File: config.mk
export PLATFORM = asap7
export DESIGN_NAME = ahb_split_arbiter_flat
export DESIGN_NICKNAME = d
export VERILOG_FILES = /design/src/rtl/ahb_split_arbiter_if.sv /design/src/rtl/ahb_split_arbiter.sv /design/src/flat_wrapper.sv
export SDC_FILE = /design/constraint.sdc
export NUM_CORES = 1
export LEC_CHECK = 0
export BUFFER_PORTS_ARGS = -buffer_cell BUFx2_ASAP7_75t_R
export CORE_MARGIN = 2
export CORE_UTILIZATION = 57
export CORNER = BC
export DETAILED_ROUTE_END_ITERATION = 10
export PLACE_DENSITY = 0.85
export SYNTH_ARGS = -nofsm -noshare
export SYNTH_HDL_FRONTEND = slang
export SYNTH_SLANG_ARGS = --single-unit
File: constraint.sdc
# times in ps, capacitances in fF
create_clock -name HCLK -period 540 [get_ports HCLK]
set_input_delay 81 -clock HCLK [delete_from_list [all_inputs] [get_ports HCLK]]
set_output_delay 81 -clock HCLK [all_outputs]
set_load 3 [all_outputs]
File: src/rtl/ahb_split_arbiter_if.sv
`default_nettype none
// ============================================================================
// Module      : ahb_split_arbiter_if
// Description : Bus-side signal bundle for the SPLIT-aware AHB arbiter.
//               The master modport is the arbiter's view; the slave modport
//               is the view of the bus fabric / masters that drive it.
// Revision    : 1.0 - initial release
// ============================================================================
interface ahb_split_arbiter_if #(
    parameter int NO_OF_MASTERS = 4
);
    localparam int MW = $clog2(NO_OF_MASTERS);

    logic [NO_OF_MASTERS-1:0] HBUSREQ;
    logic [NO_OF_MASTERS-1:0] HLOCK;
    logic                     HREADY;
    logic [1:0]               HRESP;
    logic [NO_OF_MASTERS-1:0] HSPLIT;
    logic [NO_OF_MASTERS-1:0] HGRANT;
    logic [MW-1:0]            HMASTER;
    logic                     HMASTLOCK;
    logic [NO_OF_MASTERS-1:0] split_mask;

    // Arbiter side: samples requests/responses, drives grant and ownership.
    modport master (
        input  HBUSREQ, HLOCK, HREADY, HRESP, HSPLIT,
        output HGRANT, HMASTER, HMASTLOCK, split_mask
    );

    // Fabric side: drives requests/responses, observes grant and ownership.
    modport slave (
        output HBUSREQ, HLOCK, HREADY, HRESP, HSPLIT,
        input  HGRANT, HMASTER, HMASTLOCK, split_mask
    );
endinterface
`default_nettype wire

File: src/rtl/ahb_split_arbiter.sv
`default_nettype none
// ============================================================================
// Module      : ahb_split_arbiter
// Description : Round-robin AHB arbiter that removes SPLIT masters from
//               arbitration until their HSPLIT bit re-enables them. Parks
//               on DEFAULT_MASTER (or the lowest unmasked master) when idle.
// Revision    : 1.0 - initial release
// ============================================================================
module ahb_split_arbiter #(
    parameter int NO_OF_MASTERS  = 4,
    parameter int DEFAULT_MASTER = 0
) (
    input  logic                 HCLK,
    input  logic                 HRESET,
    ahb_split_arbiter_if.master  bus
);
    localparam int MW = $clog2(NO_OF_MASTERS);

    localparam logic [1:0]               c_resp_split = 2'd3;
    localparam logic [NO_OF_MASTERS-1:0] c_one        = {{(NO_OF_MASTERS-1){1'b0}}, 1'b1};

    logic [NO_OF_MASTERS-1:0] r_hgrant;
    logic [MW-1:0]            r_hmaster;
    logic                     r_hmastlock;
    logic [NO_OF_MASTERS-1:0] r_split_mask;
    logic [MW-1:0]            r_rr_ptr;
    logic [MW-1:0]            r_dp_master;

    logic                     w_split;
    logic                     w_update;
    logic [NO_OF_MASTERS-1:0] w_split_set;
    logic [NO_OF_MASTERS-1:0] w_arb_mask;
    logic [NO_OF_MASTERS-1:0] w_eligible;
    logic                     w_lock_hold;
    logic                     w_rr_found;
    logic [MW-1:0]            w_rr_idx;
    logic                     w_park_found;
    logic [MW-1:0]            w_park_idx;
    logic                     w_gnt_valid;
    logic [MW-1:0]            w_gnt_idx;
    logic [MW-1:0]            w_addr_master;
    logic [NO_OF_MASTERS-1:0] w_next_grant;
    logic [MW-1:0]            w_next_rr;

    // A SPLIT is only meaningful in the wait state of a data phase; the
    // master being split is excluded from the arbitration on that same edge.
    assign w_split     = !bus.HREADY && (bus.HRESP == c_resp_split);
    assign w_update    = bus.HREADY || w_split;
    assign w_split_set = w_split ? (c_one << r_dp_master) : '0;
    assign w_arb_mask  = r_split_mask | w_split_set;
    assign w_eligible  = bus.HBUSREQ & ~w_arb_mask;

    // A locked sequence keeps the bus unless its own transfer is being split.
    assign w_lock_hold = r_hmastlock && bus.HLOCK[r_hmaster] &&
                         !(w_split && (r_dp_master == r_hmaster));

    // Round-robin search starting just after the last request-granted master.
    always_comb begin
        w_rr_found = 1'b0;
        w_rr_idx   = r_rr_ptr;
        for (int k = 1; k <= NO_OF_MASTERS; k++) begin
            if (!w_rr_found && w_eligible[MW'((int'(r_rr_ptr) + k) % NO_OF_MASTERS)]) begin
                w_rr_found = 1'b1;
                w_rr_idx   = MW'((int'(r_rr_ptr) + k) % NO_OF_MASTERS);
            end
        end
    end

    // Parking choice: default master if unmasked, else lowest unmasked one.
    always_comb begin
        w_park_found = 1'b0;
        w_park_idx   = '0;
        for (int i = NO_OF_MASTERS - 1; i >= 0; i--) begin
            if (!w_arb_mask[MW'(i)]) begin
                w_park_found = 1'b1;
                w_park_idx   = MW'(i);
            end
        end
        if (!w_arb_mask[DEFAULT_MASTER]) begin
            w_park_found = 1'b1;
            w_park_idx   = MW'(DEFAULT_MASTER);
        end
    end

    // Index of the currently granted master (grant is one-hot or zero).
    always_comb begin
        w_gnt_valid = |r_hgrant;
        w_gnt_idx   = '0;
        for (int i = 0; i < NO_OF_MASTERS; i++) begin
            if (r_hgrant[MW'(i)]) begin
                w_gnt_idx = MW'(i);
            end
        end
    end

    // With no grant outstanding the address phase stays with its last owner.
    assign w_addr_master = w_gnt_valid ? w_gnt_idx : r_hmaster;

    // Next grant and round-robin pointer; frozen outside update edges.
    always_comb begin
        w_next_grant = r_hgrant;
        w_next_rr    = r_rr_ptr;
        if (w_update && !w_lock_hold) begin
            if (w_rr_found) begin
                w_next_grant = c_one << w_rr_idx;
                w_next_rr    = w_rr_idx;
            end else if (w_park_found) begin
                w_next_grant = c_one << w_park_idx;
            end else begin
                w_next_grant = '0;
            end
        end
    end

    // Grant, ownership pipeline and split mask registers.
    always_ff @(posedge HCLK) begin
        if (HRESET) begin
            r_hgrant     <= c_one << DEFAULT_MASTER;
            r_hmaster    <= MW'(DEFAULT_MASTER);
            r_hmastlock  <= 1'b0;
            r_split_mask <= '0;
            r_rr_ptr     <= MW'(DEFAULT_MASTER);
            r_dp_master  <= MW'(DEFAULT_MASTER);
        end else begin
            r_hgrant     <= w_next_grant;
            r_rr_ptr     <= w_next_rr;
            // Set has priority over a same-edge release of the same bit.
            r_split_mask <= (r_split_mask & ~bus.HSPLIT) | w_split_set;
            if (bus.HREADY) begin
                r_hmaster   <= w_addr_master;
                r_hmastlock <= bus.HLOCK[w_addr_master];
                r_dp_master <= r_hmaster;
            end else if (w_split) begin
                r_hmastlock <= 1'b0;
            end
        end
    end

    assign bus.HGRANT     = r_hgrant;
    assign bus.HMASTER    = r_hmaster;
    assign bus.HMASTLOCK  = r_hmastlock;
    assign bus.split_mask = r_split_mask;
endmodule
`default_nettype wire
File: src/flat_wrapper.sv
// flat-port wrapper written by rule: the top's interface ports become plain ports
module ahb_split_arbiter_flat 
#(
    parameter int NO_OF_MASTERS  = 4,
    parameter int DEFAULT_MASTER = 0
)
  (HCLK, HRESET, bus_HBUSREQ, bus_HLOCK, bus_HREADY, bus_HRESP, bus_HSPLIT, bus_HGRANT, bus_HMASTER, bus_HMASTLOCK, bus_split_mask);
  ahb_split_arbiter_if #(.NO_OF_MASTERS(NO_OF_MASTERS)) bus_i ();
  input  logic HCLK;
  input  logic HRESET;
  input wire logic [$bits(bus_i.HBUSREQ)-1:0] bus_HBUSREQ;
  input wire logic [$bits(bus_i.HLOCK)-1:0] bus_HLOCK;
  input wire logic [$bits(bus_i.HREADY)-1:0] bus_HREADY;
  input wire logic [$bits(bus_i.HRESP)-1:0] bus_HRESP;
  input wire logic [$bits(bus_i.HSPLIT)-1:0] bus_HSPLIT;
  output wire logic [$bits(bus_i.HGRANT)-1:0] bus_HGRANT;
  output wire logic [$bits(bus_i.HMASTER)-1:0] bus_HMASTER;
  output wire logic [$bits(bus_i.HMASTLOCK)-1:0] bus_HMASTLOCK;
  output wire logic [$bits(bus_i.split_mask)-1:0] bus_split_mask;
  assign bus_i.HBUSREQ = bus_HBUSREQ;
  assign bus_i.HLOCK = bus_HLOCK;
  assign bus_i.HREADY = bus_HREADY;
  assign bus_i.HRESP = bus_HRESP;
  assign bus_i.HSPLIT = bus_HSPLIT;
  assign bus_HGRANT = bus_i.HGRANT;
  assign bus_HMASTER = bus_i.HMASTER;
  assign bus_HMASTLOCK = bus_i.HMASTLOCK;
  assign bus_split_mask = bus_i.split_mask;
  ahb_split_arbiter #(.NO_OF_MASTERS(NO_OF_MASTERS), .DEFAULT_MASTER(DEFAULT_MASTER)) u_core (.HCLK(HCLK), .HRESET(HRESET), .bus(bus_i));
endmodule
==> Word-level counts from Yosys, hierarchy flattened <==
Cells that the tools add are included.
{ "op_classes": {"n_shift": 3, "n_reduce_logical": 18, "mux": 35, "eq_ne": 2, "bitwise": 6, "magnitude_cmp": 6, "add_sub_neg": 4} }
{ "op_table": {"columns": ["op", "n"], "rows": [
  ["$mux W1", 21],
  ["$lt A2 B4 Y1 const B", 4],
  ["$bmux W1 S2", 6],
  ["$mux W4", 3],
  ["$mux W2", 5],
  ["$and A4 B4 Y4", 2],
  ["$logic_and A1 B1 Y1", 8],
  ["$not A4 Y4", 2],
  ["$or A4 B4 Y4", 2],
  ["$shl A1 B2 Y4 const A", 2],
  ["$logic_not A1 Y1", 6],
  ["$lt A2 B3 Y1 const B", 2],
  ["$add A2 B1 Y2 const B", 2],
  ["$add A2 B2 Y2 const B", 2],
  ["$reduce_or A4 Y1", 1],
  ["$shl A1 B1 Y4 const A", 1],
  ["$eq A2 B2 Y1", 1],
  ["$eq A2 B2 Y1 const B", 1],
  ["$reduce_and A2 Y1", 1],
  ["$reduce_bool A2 Y1", 1],
  ["$logic_or A1 B1 Y1", 1]
]} }
{ "word_totals": {"elab_cells": 80, "reg_bits": 15} }

==> Depth between registers and ports, before layout <==
Gate-level depths: netlist of run 1.
{ "depth": {"ltp_word": 21, "depth_mapped": 7, "mapped_depth_nobuf": 7} }

==> Least setup slack after synthesis of run 1 <==
OpenSTA, ideal clock, no wires.
{ "synth_path": {"path_type": "input -> register", "start": "input port bus_HREADY", "end": "register u_core.r_hgrant[0] (netlist: u_core.bus.HGRANT[0])", "path_stages": 7, "arrival_ps": 231.9, "setup_slack_ps": 292.8, "setup_time_ps": 15.3, "path_cell_list": "OR2x2 > OR3x2 > AO32x1 > AO32x1 > AOI21x1 > AND3x1 > AO221x2"} }
{ "synth_via": {"elab_chain_cells": 21, "elab_cells_between_ends": 46, "cone_classes": "shift: 2; mux: 27; bitwise: 3; reduce/logical: 14"} }
{ "synth_lines": {"columns": ["element", "line", "text"], "rows": [
  ["start, declared", "flat_wrapper.sv:13", "input wire logic [$bits(bus_i.HREADY)-1:0] bus_HREADY;"],
  ["$logic_not A1 Y1", "ahb_split_arbiter.sv:47", "assign w_split = !bus.HREADY && (bus.HRESP == c_resp_split);"],
  ["$logic_and A1 B1 Y1", "ahb_split_arbiter.sv:47", null],
  ["$mux W4", "ahb_split_arbiter.sv:49", "assign w_split_set = w_split ? (c_one << r_dp_master) : '0;"],
  ["$or A4 B4 Y4", "ahb_split_arbiter.sv:50", "assign w_arb_mask = r_split_mask | w_split_set;"],
  ["$not A4 Y4", "ahb_split_arbiter.sv:51", "assign w_eligible = bus.HBUSREQ & ~w_arb_mask;"],
  ["$and A4 B4 Y4", "ahb_split_arbiter.sv:51", null],
  ["$bmux W1 S2", "ahb_split_arbiter.sv:62", "if (!w_rr_found && w_eligible[MW'((int'(r_rr_ptr) + k) % NO_OF_MASTERS)]) begin"],
  ["$mux W1 (not written as such) (2 in series)", "ahb_split_arbiter.sv:62", null],
  ["[... 4 more ...]", null, null],
  ["$logic_not A1 Y1", "ahb_split_arbiter.sv:62", null],
  ["$logic_and A1 B1 Y1", "ahb_split_arbiter.sv:62", null],
  ["$mux W1", "ahb_split_arbiter.sv:62", null],
  ["$logic_not A1 Y1", "ahb_split_arbiter.sv:62", null],
  ["$logic_and A1 B1 Y1", "ahb_split_arbiter.sv:62", null],
  ["$mux W2", "ahb_split_arbiter.sv:62", null],
  ["$shl A1 B2 Y4", "ahb_split_arbiter.sv:105", "w_next_grant = c_one << w_rr_idx;"],
  ["$mux W4", "ahb_split_arbiter.sv:104", "if (w_rr_found) begin"],
  ["end signal, assigned", "ahb_split_arbiter.sv:118", "r_hgrant <= c_one << DEFAULT_MASTER;"],
  ["end signal, assigned", "ahb_split_arbiter.sv:125", "r_hgrant <= w_next_grant;"],
  ["end, declared", "ahb_split_arbiter.sv:22", "logic [NO_OF_MASTERS-1:0] r_hgrant;"]
]} }
Parallel ways exist; a longest one is shown, timed or not. The select of a mux whose other input is x is not followed.
A chain may end at the register's enable or synchronous reset.

==> Final worst setup path of run 1 <==
Ends and elaborated chain as after synthesis.

==> metrics.md, run 1 <==
| Metric | Value |
|---|---|
| Status | `finished clean` |
| Horiz. Die Dim | `9.092 µm` |
| Pint | `82.76 µW` |
| CTS max path bufs | `2` |
| Hold depth | `1` |
| Clock network fraction of total power | `28.9%` |
| CTS clk-pin slew, worst paths | `22 ps` |
| Pwr per Cell Area | `6701 nW/µm²` |
| Post-Synthesis Cells | `123` |
| Syn avg cell area | `0.1202 µm²` |
| Max-slew violations | `0` |
| Max VDD drop | `0.002885 V` |
| Hold Crit Class | `flop to flop` |
| Hold_buf cts | `0` |
| Seq cells post-synth | `15` |
| Final wirelength | `299 µm` |
| Drt pass-1 iters | `4` |
| Die Ht | `9.092 µm` |
| Post-synth top area share | `29.59%` |
| Sink Count | `15` |
| CTS tree | `done` |
| Top cells by area, synth | `DFFHQNx1, INVx1, AO21x1` |
| Post-layout min period | `243.3 ps` |
| First-pass GRT wire length | `492 µm` |
| Critical path class | `primary input to flop` |
| Layout cell share with drive strength beyond 1 | `41.61%` |
| Core area | `24.41 µm²` |
| Synth Warn # | `1` |
| Skew-Pair Late Insertion Delay | `33 ps` |
| Setup TNS | `0 ps` |
| Crit start category | `primary input` |
| Critical Path AT | `269 ps` |
| Num rows | `18` |
| Starting DRT DRC Count | `19` |
| Fmax | `4111 MHz` |
| Ys async rst share | `0%` |
| Synth-to-Final Area Change | `20.71%` |
| Post-synthesis sequential area ratio | `29.59%` |
| Wire length on M4 | `29 µm` |
| Drt via density | `6.497` |
| Detailed placement HPWL | `249.9 µm` |
| Clock skew | `2.024 ps` |
| Gr usage total | `4.644%` |
| Synth Flop Type | `DFFHQNx1` |
| Net Count, Synth | `140` |
| # IOs | `28` |
| Fin nets | `167` |
| H-tree levels | `1` |
| ANT cells | `0` |
| Top fanout value on the critical path | `12` |
| CTS buffer count | `3` |
| DR top layer | `M5` |
| Die area | `82.66 µm²` |
| Net Sw Frac | `30.79%` |
| Unique masters post-synth | `33` |
| Root Driver | `BUFx2` |
| Setup violations, final | `0` |
| Leak pwr | `10.14 nW` |
| Number of cells upsized or downsized after cts | `0` |
| Port Buffers | `27` |
| Final Cycle Share | `45.05%` |
| Slew margin rel. | `76.85%` |
| Worst reg-to-reg path cell count | `7` |
| Max-Cap Viols | `0` |
| DR DRC count | `0` |
| WL M3 | `141 µm` |
| Post-synth top cells | `INVx1, DFFHQNx1, AO21x1, NAND2x1, OA21x2` |
| Antenna Nets Post-Route | `0` |
| Postcts setup bufs | `0` |
| Sequential Power Share | `42.0%` |
| Switching power | `36.82 µW` |
| Most frequent cell after synthesis | `INVx1` |
| Average wire per standard cell | `1.616 µm` |
| Remaining Overflow, GRT | `0` |
| Final count of hold timing violations | `0` |
| Setup WS pre-CTS | `257.6 ps` |
| M2 WL | `107 µm` |
| Initial core utilization | `60.57%` |
| Worst endpoint required time | `565 ps` |
| Synth Cell Area | `14.78 µm²` |
| Vias in the first global route | `1136` |
| Pin count of the biggest net entering global routing | `13` |
| Crit path capture type | `flop` |
| RSZ-0062 raised after global routing | `no` |
| Vias | `1202` |
| Part of the power in combinational logic | `29.0%` |
| Biggest area consumer among synthesized cells | `DFFHQNx1` |
| RD Place Congestion | `0.5177` |
| Setup ws final | `296.7 ps` |
| Slew at the pin closest to its max-slew limit | `74.07 ps` |
[cell type report]
class | instances | area [µm²]
timing repair buffer | 27 | 1.968
tap | 36 | 1.050
multi-input combinational | 80 | 8.981
clock buffer | 4 | 0.4520
sequential | 15 | 4.374
inverter | 23 | 1.021
fill | 130 | 6.561
[worst paths after layout]
| kind | endpoint | slack [ps] | startpoint |
|---|---|---|---|
| max reg2reg | u_core.bus.HGRANT[0] | 314 | u_core.r_dp_master[0] |
| min reg2reg | u_core.r_dp_master[0] | 47 | u_core.r_dp_master[0] |
| max | u_core.bus.HGRANT[0] | 297 | bus_HREADY |
| min | u_core.r_dp_master[0] | 47 | u_core.r_dp_master[0] |
[state kept, by name, summed over array words and instances (netlist names)]
signal	flops
u_core.bus.HGRANT	4
u_core.bus.HMASTER	2
u_core.bus.HMASTLOCK	1
u_core.bus.split_mask	4
u_core.r_dp_master	2
u_core.r_rr_ptr	2
[critical path: stages]
cell and delay, ps:
BUFx2 22, OR2x2 24, OR3x2 32, AO32x1 22, AO32x1 23, AOI21x1 16
AND3x1 24, AO221x2 22
[per-layer routing]
| metal | track usage (%) | up-vias |
|---|---|---|
| M7 | 0 | - |
| M6 | 0 | 0 |
| M2 | 9.475 | 617 |
| M1 | - | 485 |
| M5 | 2.169 | 0 |
| M3 | 8.851 | 79 |
| M4 | 2.192 | 21 |
[power groups by stage]
stage	logic, mW	registers, mW	clock network (mW)
5_1_grt	0.0362	0.0505	0.0363
2_1_floorplan	0.0293	0.0502	0
6_report	0.0347	0.0503	0.0346
4_1_cts	0.0348	0.0503	0.0345
3_5_place_dp	0.0347	0.0519	0
3_3_place_gp	0.0342	0.0519	0
[metrics by stage]
step                      instance area [µm²]  power (mW)  instances  utilization [%]  hold WS (ps)
after floorplan                         14.78     0.07956        123                -         43.74
after global placement                  17.39     0.08613        181            71.27         45.57
after detailed placement                17.39     0.08666        181            71.27         46.44
after CTS                               17.85      0.1196        185            73.12         46.76
after global routing                    17.85      0.1231        185            73.12         47.93
final                                   17.85      0.1196        185            73.12         47.09
[cell families after synthesis]
logic type	share of synthesized area, %
DFF	29.59
buffers and inverters	9.665
AOI/OAI and AO/OA	33.43
xor gates and xnor gates	2.170
and+or+nand+nor	25.15
[layout by cell type (no fill, tap or decap), types with 2 or more instances in the layout]
cell,count
INVx1,22
BUFx2,30
NOR2x1,5
AO21x1,8
DFFHQNx1,15
NAND3x1,2
OR3x1,3
OR4x1,4
OA21x2,6
OAI22x1,3
AO33x2,2
AO32x1,3
AND3x1,5
OA211x2,5
AND2x2,4
XOR2x2,2
OR3x2,3
AOI21x1,5
NAND2x1,8
Note: power is estimated with default switching activity, not from simulation.
==> inputs of run 2 (changes only) <==
--- a/config.mk
+++ b/config.mk
@@ -7,10 +7,10 @@
 export LEC_CHECK = 0
 export BUFFER_PORTS_ARGS = -buffer_cell BUFx2_ASAP7_75t_R
 export CORE_MARGIN = 2
-export CORE_UTILIZATION = 57
+export CORE_UTILIZATION = 53
 export CORNER = BC
 export DETAILED_ROUTE_END_ITERATION = 10
-export PLACE_DENSITY = 0.85
+export PLACE_DENSITY = 0.8
 export SYNTH_ARGS = -nofsm -noshare
 export SYNTH_HDL_FRONTEND = slang
 export SYNTH_SLANG_ARGS = --single-unit
==> constraint.sdc (replaced) <==
# times in ps, capacitances in fF
create_clock -name HCLK -period 240 [get_ports HCLK]
set_input_delay 36 -clock HCLK [delete_from_list [all_inputs] [get_ports HCLK]]
set_output_delay 36 -clock HCLK [all_outputs]
set_load 3 [all_outputs]
==> metrics.md, run 2 (same netlist as run 1, synthesis figures left out) <==
| Metric | Value |
|---|---|
| Skew-Pair Late Insertion Delay | `32 ps` |
| Antenna Nets Post-Route | `0` |
| Final wirelength | `315 µm` |
| FF-to-FF Start | `u_core.r_dp_master[0]` |
| Initial core utilization | `58.68%` |
| Port Buffers | `27` |
| Die Ht | `9.281 µm` |
| Hold endpoint | `u_core.bus.split_mask[3]` |
| Hold Crit Start | `bus_HSPLIT[3]` |
| Number of cells upsized or downsized after cts | `0` |
| Max VDD drop | `0.005396 V` |
| Final Power | `246.4 µW` |
| Final Cycle Share | `93.24%` |
| Drt pass-1 iters | `3` |
| Part of the power in combinational logic | `32.3%` |
| H-tree levels | `1` |
| Final count of hold timing violations | `0` |
| CTS tree | `done` |
| Max-Cap Viols | `0` |
| Top fanout value on the critical path | `6` |
| Core area | `25.19 µm²` |
| Hold depth | `3` |
| RD Place Congestion | `0.5117` |
| Postcts setup bufs | `0` |
| Drt via density | `6.460` |
| Crit path capture type | `flop` |
| Critical path class | `flop to flop` |
| Layout cell share with drive strength beyond 1 | `42.38%` |
| CTS clk-pin slew, worst paths | `21 ps` |
| Worst endpoint required time | `266 ps` |
| ANT cells | `0` |
| Vias in the first global route | `1098` |
| Leak pwr | `10.14 nW` |
| Starting DRT DRC Count | `54` |
| First-pass GRT wire length | `503 µm` |
| Most frequent cells in the layout | `BUFx2, INVx1, DFFHQNx1, NAND2x1, AO21x1` |
| Fin nets | `169` |
| Register-to-register setup slack | `16 ps` |
| Hold Crit Class | `primary input to flop` |
| Net Sw Frac | `33.30%` |
| Slew at the pin closest to its max-slew limit | `73.43 ps` |
| Gr usage total | `4.431%` |
| Pwr per Cell Area | `13800 nW/µm²` |
| Status | `finished clean` |
| Slew margin rel. | `77.05%` |
| Die area | `86.14 µm²` |
| Switching power | `82.06 µW` |
| Root Driver | `BUFx2` |
| # IOs | `28` |
| Pin count of the biggest net entering global routing | `12` |
| Detailed placement HPWL | `260.5 µm` |
| Hold_buf cts | `0` |
| RSZ-0062 raised after global routing | `no` |
| Worst reg-to-reg path cell count | `7` |
| Critical Path AT | `250 ps` |
| Average wire per standard cell | `1.684 µm` |
| Fmax | `4469 MHz` |
| Setup TNS | `0 ps` |
| Most common cell after layout, fill and taps aside | `BUFx2` |
| Crit start category | `flop` |
| Vias | `1208` |
| Horiz. Die Dim | `9.281 µm` |
| Num rows | `18` |
| Remaining Overflow, GRT | `0` |
| CTS buffer count | `3` |
| Clock skew | `2.104 ps` |
| Pint | `164.3 µW` |
| Dpl cells | `183` |
| CTS max path bufs | `2` |
| Sequential Power Share | `45.7%` |
| DR DRC count | `0` |
| Max-slew violations | `0` |
| Non-filler cells, final | `187` |
| Post-layout min period | `223.8 ps` |
| Sink Count | `15` |
| Synth-to-Final Area Change | `20.81%` |
| CP startpoint | `u_core.r_dp_master[0]` |
| Worst r2r dst | `u_core.bus.HGRANT[0]` |
| Clock network fraction of total power | `21.9%` |
| Setup violations, final | `0` |
## run 2: cell types whose count changed in the layout (fill, tap and decap cells not counted)
| cell | delta |
|---|---|
| BUFx2 | +1 |
| BUFx12 | -1 |
| BUFx3 | +2 |
## run 2: power groups by stage
| stage | logic (mW) | registers (mW) | clock network (mW) |
|---|---|---|---|
| final | 0.0797 | 0.113 | 0.0540 |
| after floorplan | 0.0660 | 0.113 | 0 |
| after detailed placement | 0.0797 | 0.116 | 0 |
| after global placement | 0.0786 | 0.116 | 0 |
| after CTS | 0.0800 | 0.113 | 0.0539 |
| after global routing | 0.0834 | 0.113 | 0.0571 |
## run 2: worst max path at each step
| stage | endpoint | slack [ps] |
|---|---|---|
| 6_report | u_core.bus.HGRANT[0] | 16 |
| 5_1_grt | u_core.bus.HGRANT[0] | 10 |
| 4_1_cts | u_core.bus.HGRANT[0] | 16 |
| 3_5_place_dp | u_core.bus.HGRANT[0] | 13 |
| 3_3_place_gp | u_core.bus.HGRANT[0] | 16 |
| 2_1_floorplan | u_core.bus.HGRANT[0] | 20 |
## run 2: critical path, stage by stage (launching register included)
cell and delay, ps:
DFFHQNx1 52, OR2x2 27, OR3x2 32, AO32x1 22, AO32x1 24, AOI21x1 16, AND3x1 24, AO221x2 22
## run 2: final cells by class
type	count	area, µm²
clock buffers	4	0.2916
fillers	135	7.334
inverters	23	1.021
multi-input cells	80	8.981
flip-flops and latches	15	4.374
well taps	36	1.050
repair buffers	29	2.143
## run 2: routing by layer
metal	track usage, %	part of all wire (%)	routed length (µm)
M7	0	0	0
M6	0	0	0
M5	2.498	7.3	23
M4	2.188	10	32
M3	8.220	46	145
M2	8.847	36	113
## run 2: per-stage QoR
stage / hold slack [ps] / util, % / area [µm²] / worst slack, ps
floorplan: 43.74 / - / 14.78 / 20.32
detailed placement: 46.39 / 69.73 / 17.57 / 12.63
global route: 18.57 / 70.89 / 17.86 / 10.45
global placement: 44.81 / 69.73 / 17.57 / 15.67
CTS: 19.62 / 70.89 / 17.86 / 16.41
finish: 19.71 / 70.89 / 17.86 / 16.23
==> inputs of run 3 (changes only) <==
--- a/config.mk
+++ b/config.mk
@@ -5,7 +5,7 @@
 export SDC_FILE = /design/constraint.sdc
 export NUM_CORES = 1
 export LEC_CHECK = 0
-export BUFFER_PORTS_ARGS = -buffer_cell BUFx2_ASAP7_75t_R
+export BUFFER_PORTS_ARGS = -buffer_cell BUFx3_ASAP7_75t_R
 export CORE_MARGIN = 2
 export CORE_UTILIZATION = 53
 export CORNER = BC
==> metrics.md, run 3 (same netlist as run 1, synthesis figures left out) <==
| Metric | Value |
|---|---|
| Status | `finished clean` |
| Most frequent cells in the layout | `BUFx3, INVx1, DFFHQNx1, NAND2x1, AO21x1` |
| Multi-input logic area | `8.981 µm²` |
| Hold endpoint | `u_core.bus.split_mask[2]` |
| Die area | `86.14 µm²` |
| Hold_buf cts | `0` |
| Fillers | `142` |
| DR DRC count | `0` |
| CP bufs+invs | `0` |
| First-pass GRT wire length | `516 µm` |
| M2 WL | `116 µm` |
| Layout cell share with drive strength beyond 1 | `43.14%` |
| CTS max path bufs | `2` |
| Register-to-register setup slack | `21 ps` |
| Slew at the pin closest to its max-slew limit | `56.01 ps` |
| Port Buffers | `27` |
| Hold Crit Class | `primary input to flop` |
| Final count of hold timing violations | `0` |
| Leak pwr | `11.29 nW` |
| Detailed placement HPWL | `258.3 µm` |
| Max-Cap Viols | `0` |
| Crit start category | `flop` |
| Fin nets | `171` |
| Hold depth | `2` |
| Worst r2r dst | `u_core.bus.HGRANT[0]` |
| Critical path class | `flop to flop` |
| Worst endpoint required time | `266 ps` |
| Max-slew violations | `0` |
| Pin count of the biggest net entering global routing | `11` |
| RSZ-0062 raised after global routing | `no` |
| Fmax | `4570 MHz` |
| Worst path cell trace | `OR2x2 > OA31x2 > AO32x1 > AO32x1 > AOI21x1 > AND3x1 > AO221x2` |
| Final wirelength | `314 µm` |
| Setup TNS | `0 ps` |
| Root Driver | `BUFx2` |
| Die Ht | `9.281 µm` |
| Postcts setup bufs | `0` |
| Sink Count | `15` |
| Vias | `1245` |
| Top fanout value on the critical path | `6` |
| Synth-to-Final Area Change | `25.74%` |
| Clock skew | `3.267 ps` |
| Wire length on M4 | `33 µm` |
| Top delay family on crit path | `compound AO/OA/AOI/OAI gates` |
| Area after DPL | `18.14 µm²` |
| Starting DRT DRC Count | `63` |
| Setup violations, final | `0` |
| Storage element area | `4.374 µm²` |
| Average wire per standard cell | `1.661 µm` |
| Skew-Pair Late Insertion Delay | `33 ps` |
| FF-to-FF Start | `u_core.r_dp_master[0]` |
| H-tree levels | `1` |
| Crit path capture type | `flop` |
| # IOs | `28` |
| Number of cells upsized or downsized after cts | `0` |
| Horiz. Die Dim | `9.281 µm` |
| Pwr per Cell Area | `14780 nW/µm²` |
| Crit path max-delay cell type | `DFFHQNx1` |
| Hold Crit Start | `HRESET` |
| Worst reg-to-reg path cell count | `7` |
| WL M3 | `142 µm` |
| Most common cell after layout, fill and taps aside | `BUFx3` |
| Antenna Nets Post-Route | `0` |
| WP depth | `7` |
| Initial core utilization | `58.68%` |
| Final Cycle Share | `91.17%` |
| Remaining Overflow, GRT | `0` |
| Gr usage total | `4.497%` |
| Critical path's largest stage delay | `52 ps` |
| ANT cells | `0` |
| Critical Path AT | `245 ps` |
| RD Place Congestion | `0.5155` |
| Core area | `25.19 µm²` |
| Post-layout min period | `218.8 ps` |
| Most frequent cell on the critical path | `AO32x1` |
| Final instance area | `18.59 µm²` |
| CTS clk-pin slew, worst paths | `22 ps` |
| CTS tree | `done` |
| Max VDD drop | `0.007259 V` |
| CTS buffer count | `3` |
| Drt pass-1 iters | `2` |
| Num rows | `18` |
| Drt via density | `6.587` |
| Vias in the first global route | `1135` |
| Slew margin rel. | `82.50%` |
run 3: cell count changes in the layout (fill, tap and decap cells not counted):
cell,previous run,this run
BUFx2,31,3
BUFx12,0,1
BUFx3,2,31
run 3: stage by stage:
stage          power (mW)  std cells  utilization, %  hold WS (ps)  setup slack [ps]
6_report           0.2747        189           73.78         16.48             21.18
5_1_grt            0.2823        189           73.78         15.80             15.57
4_1_cts            0.2750        189           73.78         16.17             22.18
3_5_place_dp       0.2004        185           71.99         45.45             19.35
3_3_place_gp       0.1996        185           71.99         44.76             20.64
2_1_floorplan      0.1790        123               -         43.74             20.32
run 3: power breakdown:
group          switching [mW]  internal [mW]  total (mW)
combinational          0.0423         0.0429      0.0852
sequential            0.00853          0.103       0.112
clock                  0.0329         0.0449      0.0778
total                  0.0837          0.191       0.275
run 3: worst max path at each step:
stage	from	to	slack (ps)
6_report	u_core.r_dp_master[0]	u_core.bus.HGRANT[0]	21
5_1_grt	u_core.r_dp_master[0]	u_core.bus.HGRANT[0]	16
4_1_cts	u_core.r_dp_master[0]	u_core.bus.HGRANT[0]	22
3_5_place_dp	u_core.r_dp_master[0]	u_core.bus.HGRANT[0]	19
3_3_place_gp	bus_HREADY	u_core.bus.HGRANT[3]	21
2_1_floorplan	u_core.r_dp_master[0]	u_core.bus.HGRANT[0]	20
run 3: metal layers:
metal	vias to the layer above	share of wire (%)	global-route usage [%]
M7	-	0	0
M6	0	0	0
M5	0	6.7	2.356
M4	25	11	2.514
M3	72	45	7.940
M2	655	37	9.350
M1	493	-	-
run 3: area by class of cell:
class | count | share of cell area, %
multi-input cells | 80 | 48.31
flip-flops and latches | 15 | 23.53
repair buffers | 31 | 14.59
well taps | 36 | 5.647
inverters | 23 | 5.490
clock buffers | 4 | 2.431
